### src/rtl/instr_encoder.sv
// Purpose : packs decoded RV32I fields into a 32-bit instruction word and queues {err, instr} in a DEPTH-entry FIFO.
// Latency : a request accepted at edge N is at the head (out_valid=1) after edge N; no input-to-output bypass.
// Backpres: req_ready = not full and no flush; a pop on a full queue does not free a slot in the same cycle.
//
// Ports:
//   clk, rst_n         rising-edge clock, asynchronous active-low reset (clears pointers, count and storage)
//   flush              synchronous queue clear; same-cycle push/pop discarded, stored data kept
//   req_valid/ready    request handshake; req_kind selects the instruction class (9-15 illegal)
//   req_funct3, req_funct7b5, req_rd, req_rs1, req_rs2, req_imm   decoded instruction fields
//   out_valid/ready    head handshake; out_instr/out_err show the entry at the read pointer
//   count              occupied entries
//
// Optional feature: define ENC_RANGE_CHECK_EN to flag out-of-range / misaligned immediates as errors.
module instr_encoder #(
    parameter int DEPTH = 4
) (
    input  logic                       clk,
    input  logic                       rst_n,
    input  logic                       flush,
    input  logic                       req_valid,
    output logic                       req_ready,
    input  logic [3:0]                 req_kind,
    input  logic [2:0]                 req_funct3,
    input  logic                       req_funct7b5,
    input  logic [4:0]                 req_rd,
    input  logic [4:0]                 req_rs1,
    input  logic [4:0]                 req_rs2,
    input  logic [31:0]                req_imm,
    output logic                       out_valid,
    input  logic                       out_ready,
    output logic [31:0]                out_instr,
    output logic                       out_err,
    output logic [$clog2(DEPTH):0]     count
);

    localparam int AW = $clog2(DEPTH);
    localparam int CW = AW + 1;
    localparam logic [CW-1:0] FULL = CW'(DEPTH);

    localparam logic [3:0] K_LOAD   = 4'd0;
    localparam logic [3:0] K_OPIMM  = 4'd1;
    localparam logic [3:0] K_AUIPC  = 4'd2;
    localparam logic [3:0] K_STORE  = 4'd3;
    localparam logic [3:0] K_OP     = 4'd4;
    localparam logic [3:0] K_LUI    = 4'd5;
    localparam logic [3:0] K_BRANCH = 4'd6;
    localparam logic [3:0] K_JALR   = 4'd7;
    localparam logic [3:0] K_JAL    = 4'd8;

    localparam logic [6:0] OPC_LOAD   = 7'b0000011;
    localparam logic [6:0] OPC_OPIMM  = 7'b0010011;
    localparam logic [6:0] OPC_AUIPC  = 7'b0010111;
    localparam logic [6:0] OPC_STORE  = 7'b0100011;
    localparam logic [6:0] OPC_OP     = 7'b0110011;
    localparam logic [6:0] OPC_LUI    = 7'b0110111;
    localparam logic [6:0] OPC_BRANCH = 7'b1100011;
    localparam logic [6:0] OPC_JALR   = 7'b1100111;
    localparam logic [6:0] OPC_JAL    = 7'b1101111;

    // ------------------------------------------------------------------
    // Combinational encoder
    // ------------------------------------------------------------------
    logic [31:0] enc_instr;
    logic        enc_illegal;
    logic        enc_err;

    always_comb begin
        enc_instr   = '0;
        enc_illegal = 1'b0;
        unique case (req_kind)
            K_LOAD:   enc_instr = {req_imm[11:0], req_rs1, req_funct3, req_rd, OPC_LOAD};
            K_OPIMM: begin
                enc_instr = {req_imm[11:0], req_rs1, req_funct3, req_rd, OPC_OPIMM};
                // Shift-immediates carry funct7 in the top bits instead of imm[11:5].
                if (req_funct3 == 3'b001 || req_funct3 == 3'b101)
                    enc_instr[31:25] = {1'b0, req_funct7b5, 5'b00000};
            end
            K_AUIPC:  enc_instr = {req_imm[31:12], req_rd, OPC_AUIPC};
            K_STORE:  enc_instr = {req_imm[11:5], req_rs2, req_rs1, req_funct3, req_imm[4:0], OPC_STORE};
            K_OP:     enc_instr = {1'b0, req_funct7b5, 5'b00000, req_rs2, req_rs1, req_funct3, req_rd, OPC_OP};
            K_LUI:    enc_instr = {req_imm[31:12], req_rd, OPC_LUI};
            K_BRANCH: enc_instr = {req_imm[12], req_imm[10:5], req_rs2, req_rs1, req_funct3,
                                   req_imm[4:1], req_imm[11], OPC_BRANCH};
            K_JALR:   enc_instr = {req_imm[11:0], req_rs1, 3'b000, req_rd, OPC_JALR};
            K_JAL:    enc_instr = {req_imm[20], req_imm[10:1], req_imm[11], req_imm[19:12], req_rd, OPC_JAL};
            default:  enc_illegal = 1'b1;
        endcase
    end

`ifdef ENC_RANGE_CHECK_EN
    // An immediate fits an N-bit signed field when every bit above the field equals the sign bit.
    logic fit_i, fit_b, fit_j, u_low_zero, range_err;

    assign fit_i      = (&req_imm[31:11]) | ~(|req_imm[31:11]);
    assign fit_b      = ((&req_imm[31:12]) | ~(|req_imm[31:12])) & ~req_imm[0];
    assign fit_j      = ((&req_imm[31:20]) | ~(|req_imm[31:20])) & ~req_imm[0];
    assign u_low_zero = ~(|req_imm[11:0]);

    always_comb begin
        range_err = 1'b0;
        unique case (req_kind)
            K_LOAD, K_OPIMM, K_JALR, K_STORE: range_err = ~fit_i;
            K_BRANCH:                         range_err = ~fit_b;
            K_JAL:                            range_err = ~fit_j;
            K_AUIPC, K_LUI:                   range_err = ~u_low_zero;
            default:                          range_err = 1'b0;
        endcase
    end

    assign enc_err = enc_illegal | range_err;
`else
    assign enc_err = enc_illegal;
`endif

    // ------------------------------------------------------------------
    // Output queue
    // ------------------------------------------------------------------
    logic [32:0]   mem [DEPTH];
    logic [AW-1:0] wr_ptr, rd_ptr;
    logic [CW-1:0] count_q, count_nxt;
    logic          valid_q;
    logic          push, pop;

    // Full check uses the registered count only, so a same-cycle pop never opens a slot.
    assign req_ready = (count_q < FULL) & ~flush;
    assign push      = req_valid & req_ready;
    assign pop       = valid_q & out_ready;

    always_comb begin
        count_nxt = count_q;
        case ({push, pop})
            2'b10:   count_nxt = count_q + CW'(1);
            2'b01:   count_nxt = count_q - CW'(1);
            default: count_nxt = count_q;
        endcase
    end

    always_ff @(posedge clk or negedge rst_n) begin
        if (!rst_n) begin
            wr_ptr  <= '0;
            rd_ptr  <= '0;
            count_q <= '0;
            valid_q <= 1'b0;
        end else if (flush) begin
            wr_ptr  <= '0;
            rd_ptr  <= '0;
            count_q <= '0;
            valid_q <= 1'b0;
        end else begin
            if (push) wr_ptr <= wr_ptr + AW'(1);
            if (pop)  rd_ptr <= rd_ptr + AW'(1);
            count_q <= count_nxt;
            valid_q <= (count_nxt != '0);
        end
    end

    // Storage is zeroed only by reset; flush leaves old words in place.
    always_ff @(posedge clk or negedge rst_n) begin
        if (!rst_n) begin
            for (int i = 0; i < DEPTH; i++) mem[i] <= '0;
        end else if (push) begin
            mem[wr_ptr] <= {enc_err, enc_instr};
        end
    end

    assign out_valid = valid_q;
    assign out_err   = mem[rd_ptr][32];
    assign out_instr = mem[rd_ptr][31:0];
    assign count     = count_q;

endmodule

### config.mk
export PLATFORM = ihp-sg13g2
export DESIGN_NAME = instr_encoder
export DESIGN_NICKNAME = d
export VERILOG_FILES = /design/src/rtl/instr_encoder.sv
export SDC_FILE = /design/constraint.sdc
export NUM_CORES = 1
export LEC_CHECK = 0
export BUFFER_PORTS_ARGS = -buffer_cell sg13g2_buf_2
export CAP_MARGIN = 20
export CORE_MARGIN = 35
export CORE_UTILIZATION = 50
export DETAILED_ROUTE_END_ITERATION = 8
export PLACE_DENSITY = 0.69
export SETUP_SLACK_MARGIN = 0.02
export SLEW_MARGIN = 40
export SYNTH_ARGS = -nofsm -noshare
export SYNTH_HDL_FRONTEND = slang
export SYNTH_SLANG_ARGS = --single-unit
export TNS_END_PERCENT = 20
### constraint.sdc
create_clock -name clk -period 3.5 [get_ports clk]
set_clock_uncertainty 0.05 [all_clocks]
set_input_delay 0.525 -clock clk [delete_from_list [all_inputs] [get_ports clk]]
set_output_delay 0.525 -clock clk [all_outputs]
set_load 0.01 [all_outputs]
-- Yosys cells after proc, flatten, opt, wreduce, memory -nomap -nowiden
Index checks and enable logic that the tools add are counted.
- register bits after elaboration: 140
- latch bits: 0
- memory bits (writable): 0
- bits in read-only memories: 0
- output and inout bits: 38
- logic and storage cells: 57
- memories kept: 0
- add/subtract/negate cells: 4
- multiply operators: 0
- div/mod/pow operators: 0
- $lt $le $gt $ge: 4
- eq/ne operators: 12
- shift-type cells: 0
- mux-type cells: 16
- bitwise gates (word level): 6
- reductions and logical operators: 7
- operators by type and width (operator ; number):
    one-hot mux 32 bit (9 select lines) ; 1
    bitwise mux 132 bit ; 1
    two-way mux 33 bit ; 3
    binary-select mux 33 bit (select 2 bit) ; 1
    demux 33 bit (select 2 bit) ; 1
    equality test 4 x 3 -> 1 bit, second input constant ; 4
    OR reduction 9 bit ; 1
    equality test 4 x 2 -> 1 bit, second input constant ; 2
    two-way mux 2 bit ; 4
    two-way mux 7 bit ; 1
    >= comparator 3 bit, second input constant ; 2
    inverter 2 -> 3 bit ; 2
    one-hot mux 3 bit (2 select lines) ; 1
    adder 2 x 1 -> 2 bit, second input constant ; 2
    equality test 4 x 1 -> 1 bit, second input constant ; 1
    equality test 4 bit, second input constant ; 1
    logical NOT 4 bit ; 1
    nonzero test 2 bit ; 2
    adder 3 x 1 -> 3 bit, second input constant ; 1
    AND 1 bit ; 3
    equality test 3 x 1 -> 1 bit, second input constant ; 1
    equality test 3 bit, second input constant ; 1
    < comparator 3 x 1 -> 1 bit, second input constant ; 1
    < comparator 3 bit, second input constant ; 1
    9 further kinds ; 10

-- Logic depth before layout (Yosys ltp)
Gate-level depths: netlist (run 1).
- depth in word-level cells: 7
- depth in mapped cells: 8

-- Worst setup path after synthesis (run 1)
No wires, ideal clock.
- path kind: reg-to-output
- from: reg rd_ptr[0]
- to: out out_instr[1]
- arrival: 0.982 ns
- data required time: 2.925 ns
- setup slack: 1.943 ns
- cell stages (with the launch flop): 5
- path through: dfrbpq_1 -> buf_1 -> buf_2 -> mux4_1 -> buf_1
- longest elaborated chain between the ends: 4
- RTL lines (element ; line ; text):
    start: declaration ; 119 ; logic [AW-1:0] wr_ptr, rd_ptr;
    start signal: assignment ; 151 ; if (pop) rd_ptr <= rd_ptr + AW'(1);
    inverter 2 -> 3 bit (implied by the code) ; 168 ; assign out_instr = mem[rd_ptr][31:0];
    binary-select mux 33 bit (select 2 bit) ; 168 ;
    two-way mux 33 bit (implied by the code) (2 in a row) ; 168 ;
    end: declaration ; 31 ; output logic [31:0] out_instr,
Every way passes these cells. The select of a mux whose other input is x is not followed.

-- Worst setup path in the final report (run 1)
- from: reg rd_ptr[0]
- to: out out_instr[14]
Same word-level chain as after synthesis.

==> flow_summary_export.csv, run 1 <==
group,metric,value,unit
power,power,5.72,mW
route,metal2Wirelength,14.2,mm
route,drc_errors,0,
yosys,synth_cell_types,31,
floorplanning,io_pins,98,
global_routing,metal4_usage,0.124,%
clocking,postCtsResizedCells,0,
global_routing,track_usage,6.84,%
global_routing,globalRoutemetal2Util,16.8,%
placement,post_dp_cell_area,13400,um2
critical_path,path_cells,"buf_1 -> mux4_1 -> buf_2",
placement,port_buffers,97,
route,vias,5524,
critical_path,start_kind,"register",
placement,hpwl,20.9,mm
sta,max_freq,474,MHz
floorplanning,die_y,230,um
clocking,htreeDepth,5,
critical_path,end_kind,"output pin",
global_routing,grt_start_max_net_pins,17,
clocking,insertion_delay,0.36,ns
sta,finalWorstSetupSlack,1.39,ns
floorplanning,initial_core_util,51.6,%
floorplanning,dieArea,52700,um2
yosys,synth_top_cell_area_share,52.3,%
placement,gp_congestion,0.544,
power,p_per_area,383,nW/um2
route,viasPerCell,6.79,
floorplanning,taps,0,
global_routing,antenna_found_initial,0,
floorplanning,die_w,230,um
critical_path,cpPeakStageDelay,0.41,ns
yosys,syn_nets,700,
sta,drv_fanout,1,
route,drt-initial-drc-count,401,
route,dr.pass1.iters,4,
yosys,synth.avg_cell_area,19.9,um2
yosys,synthFlopType,"dfrbpq_1",
critical_path,critPathArrivalTime,1.53,ns
floorplanning,rows,41,
clocking,hold_buffers,0,
route,dr_wl_metal4,979,um
global_routing,top_usage_layer,"Metal2",
critical_path,crit_type,"register to output pin",
sta,drv_slew,0,
layout,drive_gt1_share,19.3,%
critical_path,crit_required,2.92,ns
critical_path,crit_slowest_cell,"buf_1",
layout,fin_nets,868,
critical_path,r2r_start,"count[2]$_DFF_PN0_",
sta,fin_crit,2.11,ns
critical_path,critPathLaunch,"rd_ptr[0]$_DFFE_PN0P_",
sta,relSlewSlack,82.1,%
global_routing,overflow,0,
layout,area_delta_synth_final,17.3,%
run,cap_violations,0,
clocking,clkTransAtPathRegs,0.02,ns
power,irDropWorstVdd,3.04,mV
floorplanning,core_area,24700,um2
critical_path,cp_max_fo,8,
route,wl_metal3,12.2,mm
route,drt-total-wl,27.4,mm
min_path,worstHoldStart,"mem[60]$_DFFE_PN0P_",
global_routing,grt_pass1_wl,41.0,mm
min_path,hold_path_class,"register to register",
global_routing,metal3_usage,11.0,%
layout,finalNonFillerCells,814,
sta,setup_violations,0,
sta,period_share,60.3,%
yosys,netlist_top_cells_count,"dfrbpq_1 (136), nor2_1 (66), o21ai_1 (66)",
status,violations,"max-fanout violations",
clocking,post-cts-setup-buffer-count,0,
global_routing,grt_pass1_vias,5681,
yosys,netlist_area,12700,um2
sta,rsz0062_at_grt,"false",
sta,setup_tns,0,ns
yosys,synth_area_leaders,"dfrbpq_1 (52%), mux4_1 (9.6%), mux2_1 (5.4%)",
yosys,synth.most_common_cell,"dfrbpq_1",
yosys,ys_seq_area_share,52.3,%
yosys,synthCells,640,
layout,final_area,14900,um2
power,power.leakage,726,nW
layout,n_antenna_cell,0,
clocking,clkSinkCount,136,
placement,preCtsSetupSlack,1.45,ns
yosys,synth_seq_cells,136,
yosys,synth_area_leader_cell,"dfrbpq_1",
sta,max_slew.worst_pin.slew,0.448,ns
route,postRouteAntennaNets,0,
clocking,cts_buffers,49,
route,drt-wirelength-per-cell,33.6,um
sta,hold_violations,0,
yosys,yosys_warnings,1,
clocking,tritoncts,"built",
clocking,clock_path_buffers,3,
clocking,clock-root-buffer,"buf_8",
status,status,"finished, violations left",
placement,place_inst,757,
[placed cells by master (no fill, tap or decap), types with 6 or more instances in the layout]
master	synthesis	routed
nand3_1	6	6
a221oi_1	8	8
mux2_1	38	38
a22oi_1	17	17
buf_1	11	74
nor3_1	13	13
inv_1	12	20
nand2_1	59	59
nor2_1	66	66
o21ai_1	66	66
buf_8	10	33
dfrbpq_1	136	136
buf_2	18	98
a21oi_1	64	64
buf_16	2	16
a21o_1	13	13
mux4_1	32	32
nor2b_1	15	15
or2_1	8	8
nand2b_1	7	7
[layout make-up]
type                    instances  area (um2)
clock inverters                 8        43.5
flip-flops and latches        136        6660
fillers                      1204        9760
clock buffers                  49        1500
multi-input cells             437        5230
inverters                      12        65.3
repair buffers                172        1430
[metrics by stage]
stage | utilization, % | hold WS (ns)
floorplan | - | 0.212
detailed placement | 54.2 | 0.226
CTS | 60.5 | 0.233
global placement | 54.2 | 0.221
global route | 60.5 | 0.246
finish | 60.5 | 0.230
[per-layer routing]
metal / share of wire (%) / vias to the layer above
Metal2: 52 / 2615
Metal3: 44 / 153
Metal5: 0.077 / -
Metal4: 3.6 / 5
Metal1: - / 2751
[sequential cells by signal, summed over array words and instances (netlist names)]
name       cells
out_valid      1
rd_ptr         2
mem          128
count          3
wr_ptr         2
[report_power, final]
part | internal, mW | switching [mW]
clock | 1.36 | 0.573
combinational | 0.438 | 0.403
sequential | 2.78 | 0.170
total | 4.58 | 1.15
[path summary, 6_finish.rpt]
| path | to | depth (start not counted) | slack, ns |
|---|---|---|---|
| min in group asynchronous | count[0]$_DFF_PN0_ | 1 | 0.32 |
| max in group asynchronous | mem[44]$_DFFE_PN0P_ | 5 | 2.09 |
| min reg2reg | mem[60]$_DFFE_PN0P_ | 2 | 0.23 |
| max | out_instr[14] | 3 | 1.39 |
| max reg2reg | mem[120]$_DFFE_PN0P_ | 8 | 1.73 |
| min | mem[60]$_DFFE_PN0P_ | 2 | 0.23 |
[worst max-delay path, delay by kind of cell (launching register included)]
family,cells,cell delay (ns)
buffers and inverters,2,0.51
multiplexers,1,0.36
flip-flops,1,0.29
[cell families (layout without fill, tap and decap cells)]
group | count (synthesis) | count (layout) | share of synthesized area, %
flops | 136 | 136 | 52.3
compound gates | 169 | 169 | 13.0
buf+inv | 67 | 241 | 6.58
simple gates | 191 | 191 | 12.3
xor+xnor | 7 | 7 | 0.798
mux | 70 | 70 | 15.0
Note: power is estimated with default switching activity, not from simulation.
==> run 2: changes to the inputs <==
--- a/config.mk
+++ b/config.mk
@@ -10,7 +10,7 @@
 export CORE_MARGIN = 35
 export CORE_UTILIZATION = 50
 export DETAILED_ROUTE_END_ITERATION = 8
-export PLACE_DENSITY = 0.69
+export PLACE_DENSITY = 0.72
 export SETUP_SLACK_MARGIN = 0.02
 export SLEW_MARGIN = 40
 export SYNTH_ARGS = -nofsm -noshare
==> constraint.sdc (replaced) <==
create_clock -name clk -period 1.92 [get_ports clk]
set_clock_uncertainty 0.05 [all_clocks]
set_input_delay 0.288 -clock clk [delete_from_list [all_inputs] [get_ports clk]]
set_output_delay 0.288 -clock clk [all_outputs]
set_load 0.01 [all_outputs]
==> flow_summary_export.csv, run 2 (same netlist as run 1, synthesis figures left out) <==
group,metric,value,unit
status,status,"finished, violations left",
status,violations,"max-fanout violations",
floorplanning,dieArea,52700,um2
power,power,10.4,mW
floorplanning,die_y,230,um
sta,fin_crit,1.77,ns
global_routing,grt_pass1_wl,41.4,mm
critical_path,cp_max_fo,8,
layout,fill_cells,1214,
sta,whs,0.0920,ns
layout,finalNonFillerCells,832,
floorplanning,initial_core_util,51.6,%
layout,area_delta_synth_final,18.5,%
clocking,clock-root-buffer,"buf_8",
critical_path,start_kind,"register",
clocking,tritoncts,"built",
layout,layout_common_cells,"dfrbpq_1 (136), buf_2 (105), buf_1 (84)",
route,vias,5598,
power,p_per_area,691,nW/um2
clocking,clock_path_buffers,3,
global_routing,top_usage_layer,"Metal2",
critical_path,cpPeakStageDelay,0.34,ns
sta,max_slew.worst_pin.slew,0.398,ns
global_routing,grt_start_max_net_pins,17,
route,drt-total-wl,27.5,mm
placement,gp_congestion,0.544,
power,power.leakage,714,nW
sta,rsz0062_at_grt,"true",
sta,drv_fanout,1,
global_routing,overflow,0,
clocking,clkTransAtPathRegs,0.03,ns
route,drt-wirelength-per-cell,33.0,um
floorplanning,taps,0,
min_path,hold_path_class,"input pin to asynchronous set/reset pin",
placement,hpwl,21.6,mm
floorplanning,io_pins,98,
floorplanning,rows,41,
layout,drive_gt1_share,19.8,%
sta,drv_slew,0,
layout,fin_nets,886,
global_routing,metal4_usage,0,%
clocking,post-cts-setup-buffer-count,0,
clocking,htreeDepth,5,
sta,max_freq,564,MHz
critical_path,end_kind,"output pin",
floorplanning,die_w,230,um
clocking,hold_buffers,0,
power,irDropWorstVdd,10.4,mV
sta,hold_violations,0,
floorplanning,core_area,24700,um2
layout,regMostFlops,"mem",
layout,layout_commonest_cell,"dfrbpq_1",
clocking,cts_buffers,49,
sta,relSlewSlack,84.1,%
critical_path,path_cells,"buf_1 -> mux4_1 -> buf_2",
critical_path,crit_type,"register to output pin",
global_routing,globalRoutemetal2Util,17.7,%
route,viasPerCell,6.73,
placement,port_buffers,97,
route,drt-initial-drc-count,380,
global_routing,track_usage,6.84,%
placement,place_inst,775,
global_routing,grt_pass1_vias,5744,
sta,setup_tns,0,ns
global_routing,metal3_usage,10.5,%
clocking,clkSinkCount,136,
clocking,insertion_delay,0.36,ns
critical_path,crit_slowest_cell,"dfrbpq_1",
sta,period_share,92.3,%
critical_path,critPathArrivalTime,1.43,ns
route,dr.pass1.iters,5,
layout,largest_register_ffs,128,
critical_path,crit_required,1.58,ns
sta,setup_violations,0,
layout,n_antenna_cell,0,
route,postRouteAntennaNets,0,
run,cap_violations,0,
route,drc_errors,0,
global_routing,antenna_found_initial,0,
==> run 2: final timing paths <==
kind / from / endpoint / slack (ns) / cells after the start
setup / recovery: rd_ptr[0]$_DFFE_PN0P_ / out_instr[8] / 0.15 / 3
min in group clk: out_ready / rd_ptr[1]$_DFFE_PN0P_ / 0.13 / 4
max in group asynchronous: rst_n / mem[90]$_DFFE_PN0P_ / 1.07 / 4
hold / removal: rst_n / mem[20]$_DFFE_PN0P_ / 0.09 / 1
setup reg to reg: count[2]$_DFF_PN0_ / mem[113]$_DFFE_PN0P_ / 0.46 / 7
hold reg to reg: mem[58]$_DFFE_PN0P_ / mem[58]$_DFFE_PN0P_ / 0.23 / 2
==> run 2: layer usage <==
layer,vias up,routed length (um)
Metal5,-,0
Metal1,2792,-
Metal4,0,866
Metal2,2635,14800
Metal3,171,11800
==> run 2: area by class of cell <==
| class | instances | area (um2) | share of cell area (%) |
|---|---|---|---|
| Sequential cell | 136 | 6660 | 44.2 |
| Clock inverter | 8 | 43.5 | 0.289 |
| Timing Repair Buffer | 190 | 1580 | 10.5 |
| Clock buffer | 49 | 1500 | 9.97 |
| Multi-Input combinational cell | 437 | 5230 | 34.7 |
| Inverter | 12 | 65.3 | 0.433 |
==> run 2: what timing repair did <==
| item | 4_1_cts | 5_1_grt |
|---|---|---|
| resized for setup | 0 | 1 |
| endpoints found under the setup margin | 0 | 3 |
| hold endpoints to repair | 0 | 0 |
==> run 2: worst max-delay path, delay by kind of cell, from the launching register on <==
kind                   cells  cell delay, ns
buffers and inverters      2            0.42
DFF                        1            0.34
muxes                      1            0.31
==> run 2: power by group <==
part	internal (mW)	switching (mW)	total [mW]
clock	2.48	1.02	3.50
sequential	5.06	0.313	5.38
combinational	0.805	0.741	1.55
==> run 2: through the flow <==
stage | setup slack, ns | utilization [%] | instance area, um2
after floorplan | 0.600 | - | 12700
after global placement | 0.338 | 54.8 | 13500
after detailed placement | 0.242 | 54.8 | 13500
after CTS | 0.0708 | 61.1 | 15100
after global routing | 0.0167 | 61.1 | 15100
final | 0.147 | 61.1 | 15100
==> run 3: changes to the inputs <==
--- a/config.mk
+++ b/config.mk
@@ -5,12 +5,13 @@
 export SDC_FILE = /design/constraint.sdc
 export NUM_CORES = 1
 export LEC_CHECK = 0
-export BUFFER_PORTS_ARGS = -buffer_cell sg13g2_buf_2
 export CAP_MARGIN = 20
 export CORE_MARGIN = 35
 export CORE_UTILIZATION = 50
 export DETAILED_ROUTE_END_ITERATION = 8
-export PLACE_DENSITY = 0.72
+export DONT_BUFFER_PORTS = 1
+export PLACE_DENSITY = 0.67
+export REMOVE_ABC_BUFFERS = 1
 export SETUP_SLACK_MARGIN = 0.02
 export SLEW_MARGIN = 40
 export SYNTH_ARGS = -nofsm -noshare
==> flow_summary_export.csv, run 3 (same netlist as run 1, synthesis figures left out) <==
group,metric,value,unit
status,status,"finished, violations left",
status,violations,"max-fanout violations",
route,drc_errors,0,
global_routing,antenna_found_initial,0,
placement,post_dp_cell_area,12300,um2
layout,drive_gt1_share,10.1,%
critical_path,crit_required,1.58,ns
layout,largest_register_ffs,128,
power,power.leakage,783,nW
global_routing,track_usage,6.39,%
layout,utilization,56.3,%
layout,regArea,6660,um2
layout,final_area,13900,um2
layout,layout_common_cells,"dfrbpq_1 (136), nor2_1 (66), o21ai_1 (66)",
global_routing,overflow,0,
clocking,clock-root-buffer,"buf_8",
critical_path,critPathArrivalTime,1.38,ns
sta,max_freq,581,MHz
route,drt-total-wl,25.7,mm
placement,place_inst,632,
layout,fin_nets,744,
min_path,hold_path_class,"input pin to asynchronous set/reset pin",
route,drt-wirelength-per-cell,37.2,um
floorplanning,io_pins,98,
clocking,clock_path_buffers,3,
sta,hold_violations,0,
power,power,10.1,mW
sta,max_slew.worst_pin.slew,0.390,ns
floorplanning,dieArea,52700,um2
clocking,cts_buffers,49,
route,dr.pass1.iters,5,
sta,rsz0062_at_grt,"false",
global_routing,grt_start_max_net_pins,137,
layout,layout_commonest_cell,"dfrbpq_1",
critical_path,start_kind,"register",
layout,multi_input_area,5230,um2
sta,relSlewSlack,84.5,%
sta,setup_violations,0,
floorplanning,rows,41,
global_routing,grt_pass1_wl,37.8,mm
route,viasPerCell,7.22,
power,p_per_area,727,nW/um2
route,vias,4980,
clocking,htreeDepth,5,
power,irDropWorstVdd,14.0,mV
run,cap_violations,0,
layout,fill_cells,1227,
clocking,insertion_delay,0.36,ns
layout,regMostFlops,"mem",
floorplanning,die_w,230,um
critical_path,cp_max_fo,8,
floorplanning,die_y,230,um
sta,fin_crit,1.72,ns
critical_path,end_kind,"output pin",
placement,port_buffers,0,
critical_path,crit_type,"register to output pin",
route,postRouteAntennaNets,0,
placement,gp_congestion,0.530,
clocking,tritoncts,"built",
floorplanning,taps,0,
floorplanning,core_area,24700,um2
sta,period_share,89.6,%
global_routing,grt_pass1_vias,5097,
layout,area_delta_synth_final,9.25,%
layout,n_antenna_cell,0,
placement,hpwl,19.1,mm
sta,drv_fanout,1,
floorplanning,initial_core_util,51.6,%
route,drt-initial-drc-count,300,
clocking,clkTransAtPathRegs,0.02,ns
clocking,clkSinkCount,136,
sta,drv_slew,0,
layout,finalNonFillerCells,690,
sta,setup_tns,0,ns
[run 3: cell types whose count changed in the layout (fill, tap and decap cells not counted), sizes merged]
cell | before | now
dlygate4sd3 | 0 | 1
buf | 239 | 96
[run 3: metrics by stage]
step	setup slack (ns)	hold WS [ns]
floorplan	-0.696	0.212
global placement	0.374	0.221
detailed placement	0.361	0.226
CTS	0.165	0.0353
global route	0.110	0.0388
finish	0.200	0.00500
[run 3: what timing repair did]
| item | CTS | global route |
|---|---|---|
| resized for setup | 0 | 0 |
| hold buffers | 1 | 0 |
| setup buffers | 0 | 0 |
| hold endpoints to repair | 8 | 0 |
[run 3: final timing paths]
path,cells past startpoint,to,from,slack [ns]
setup / recovery,2,out_instr[0],rd_ptr[0]$_DFFE_PN0P_,0.20
hold / removal,0,mem[55]$_DFFE_PN0P_,rst_n,0.005
setup reg to reg,6,mem[38]$_DFFE_PN0P_,count[2]$_DFF_PN0_,0.41
hold reg to reg,2,mem[39]$_DFFE_PN0P_,mem[39]$_DFFE_PN0P_,0.23
max in group asynchronous,0,mem[27]$_DFFE_PN0P_,rst_n,1.66
min in group clk,2,out_valid$_DFF_PN0_,req_valid,0.05
[run 3: critical path, stage by stage, from the launching register on]
cell and delay [ns]:
dfrbpq_1 0.36, buf_2 0.30, mux4_1 0.35
[run 3: final cells by class]
class                      count  share of cell area [%]
inverter                      12                   0.469
multi-input combinational    437                    37.6
clock buffer                  49                    10.8
sequential                   136                    47.9
timing repair buffer          48                    2.90
clock inverter                 8                   0.313
[run 3: power breakdown]
group / total [mW] / switching (mW) / internal [mW]
combinational: 1.23 / 0.604 / 0.624
sequential: 5.39 / 0.324 / 5.06
clock: 3.50 / 1.02 / 2.48
[run 3: metal layers]
layer,vias to the layer above,wire length [um],GRT usage [%]
Metal5,-,13,0
Metal4,3,468,0
Metal3,81,11200,10.0
Metal1,2499,-,-
Metal2,2397,14000,16.2
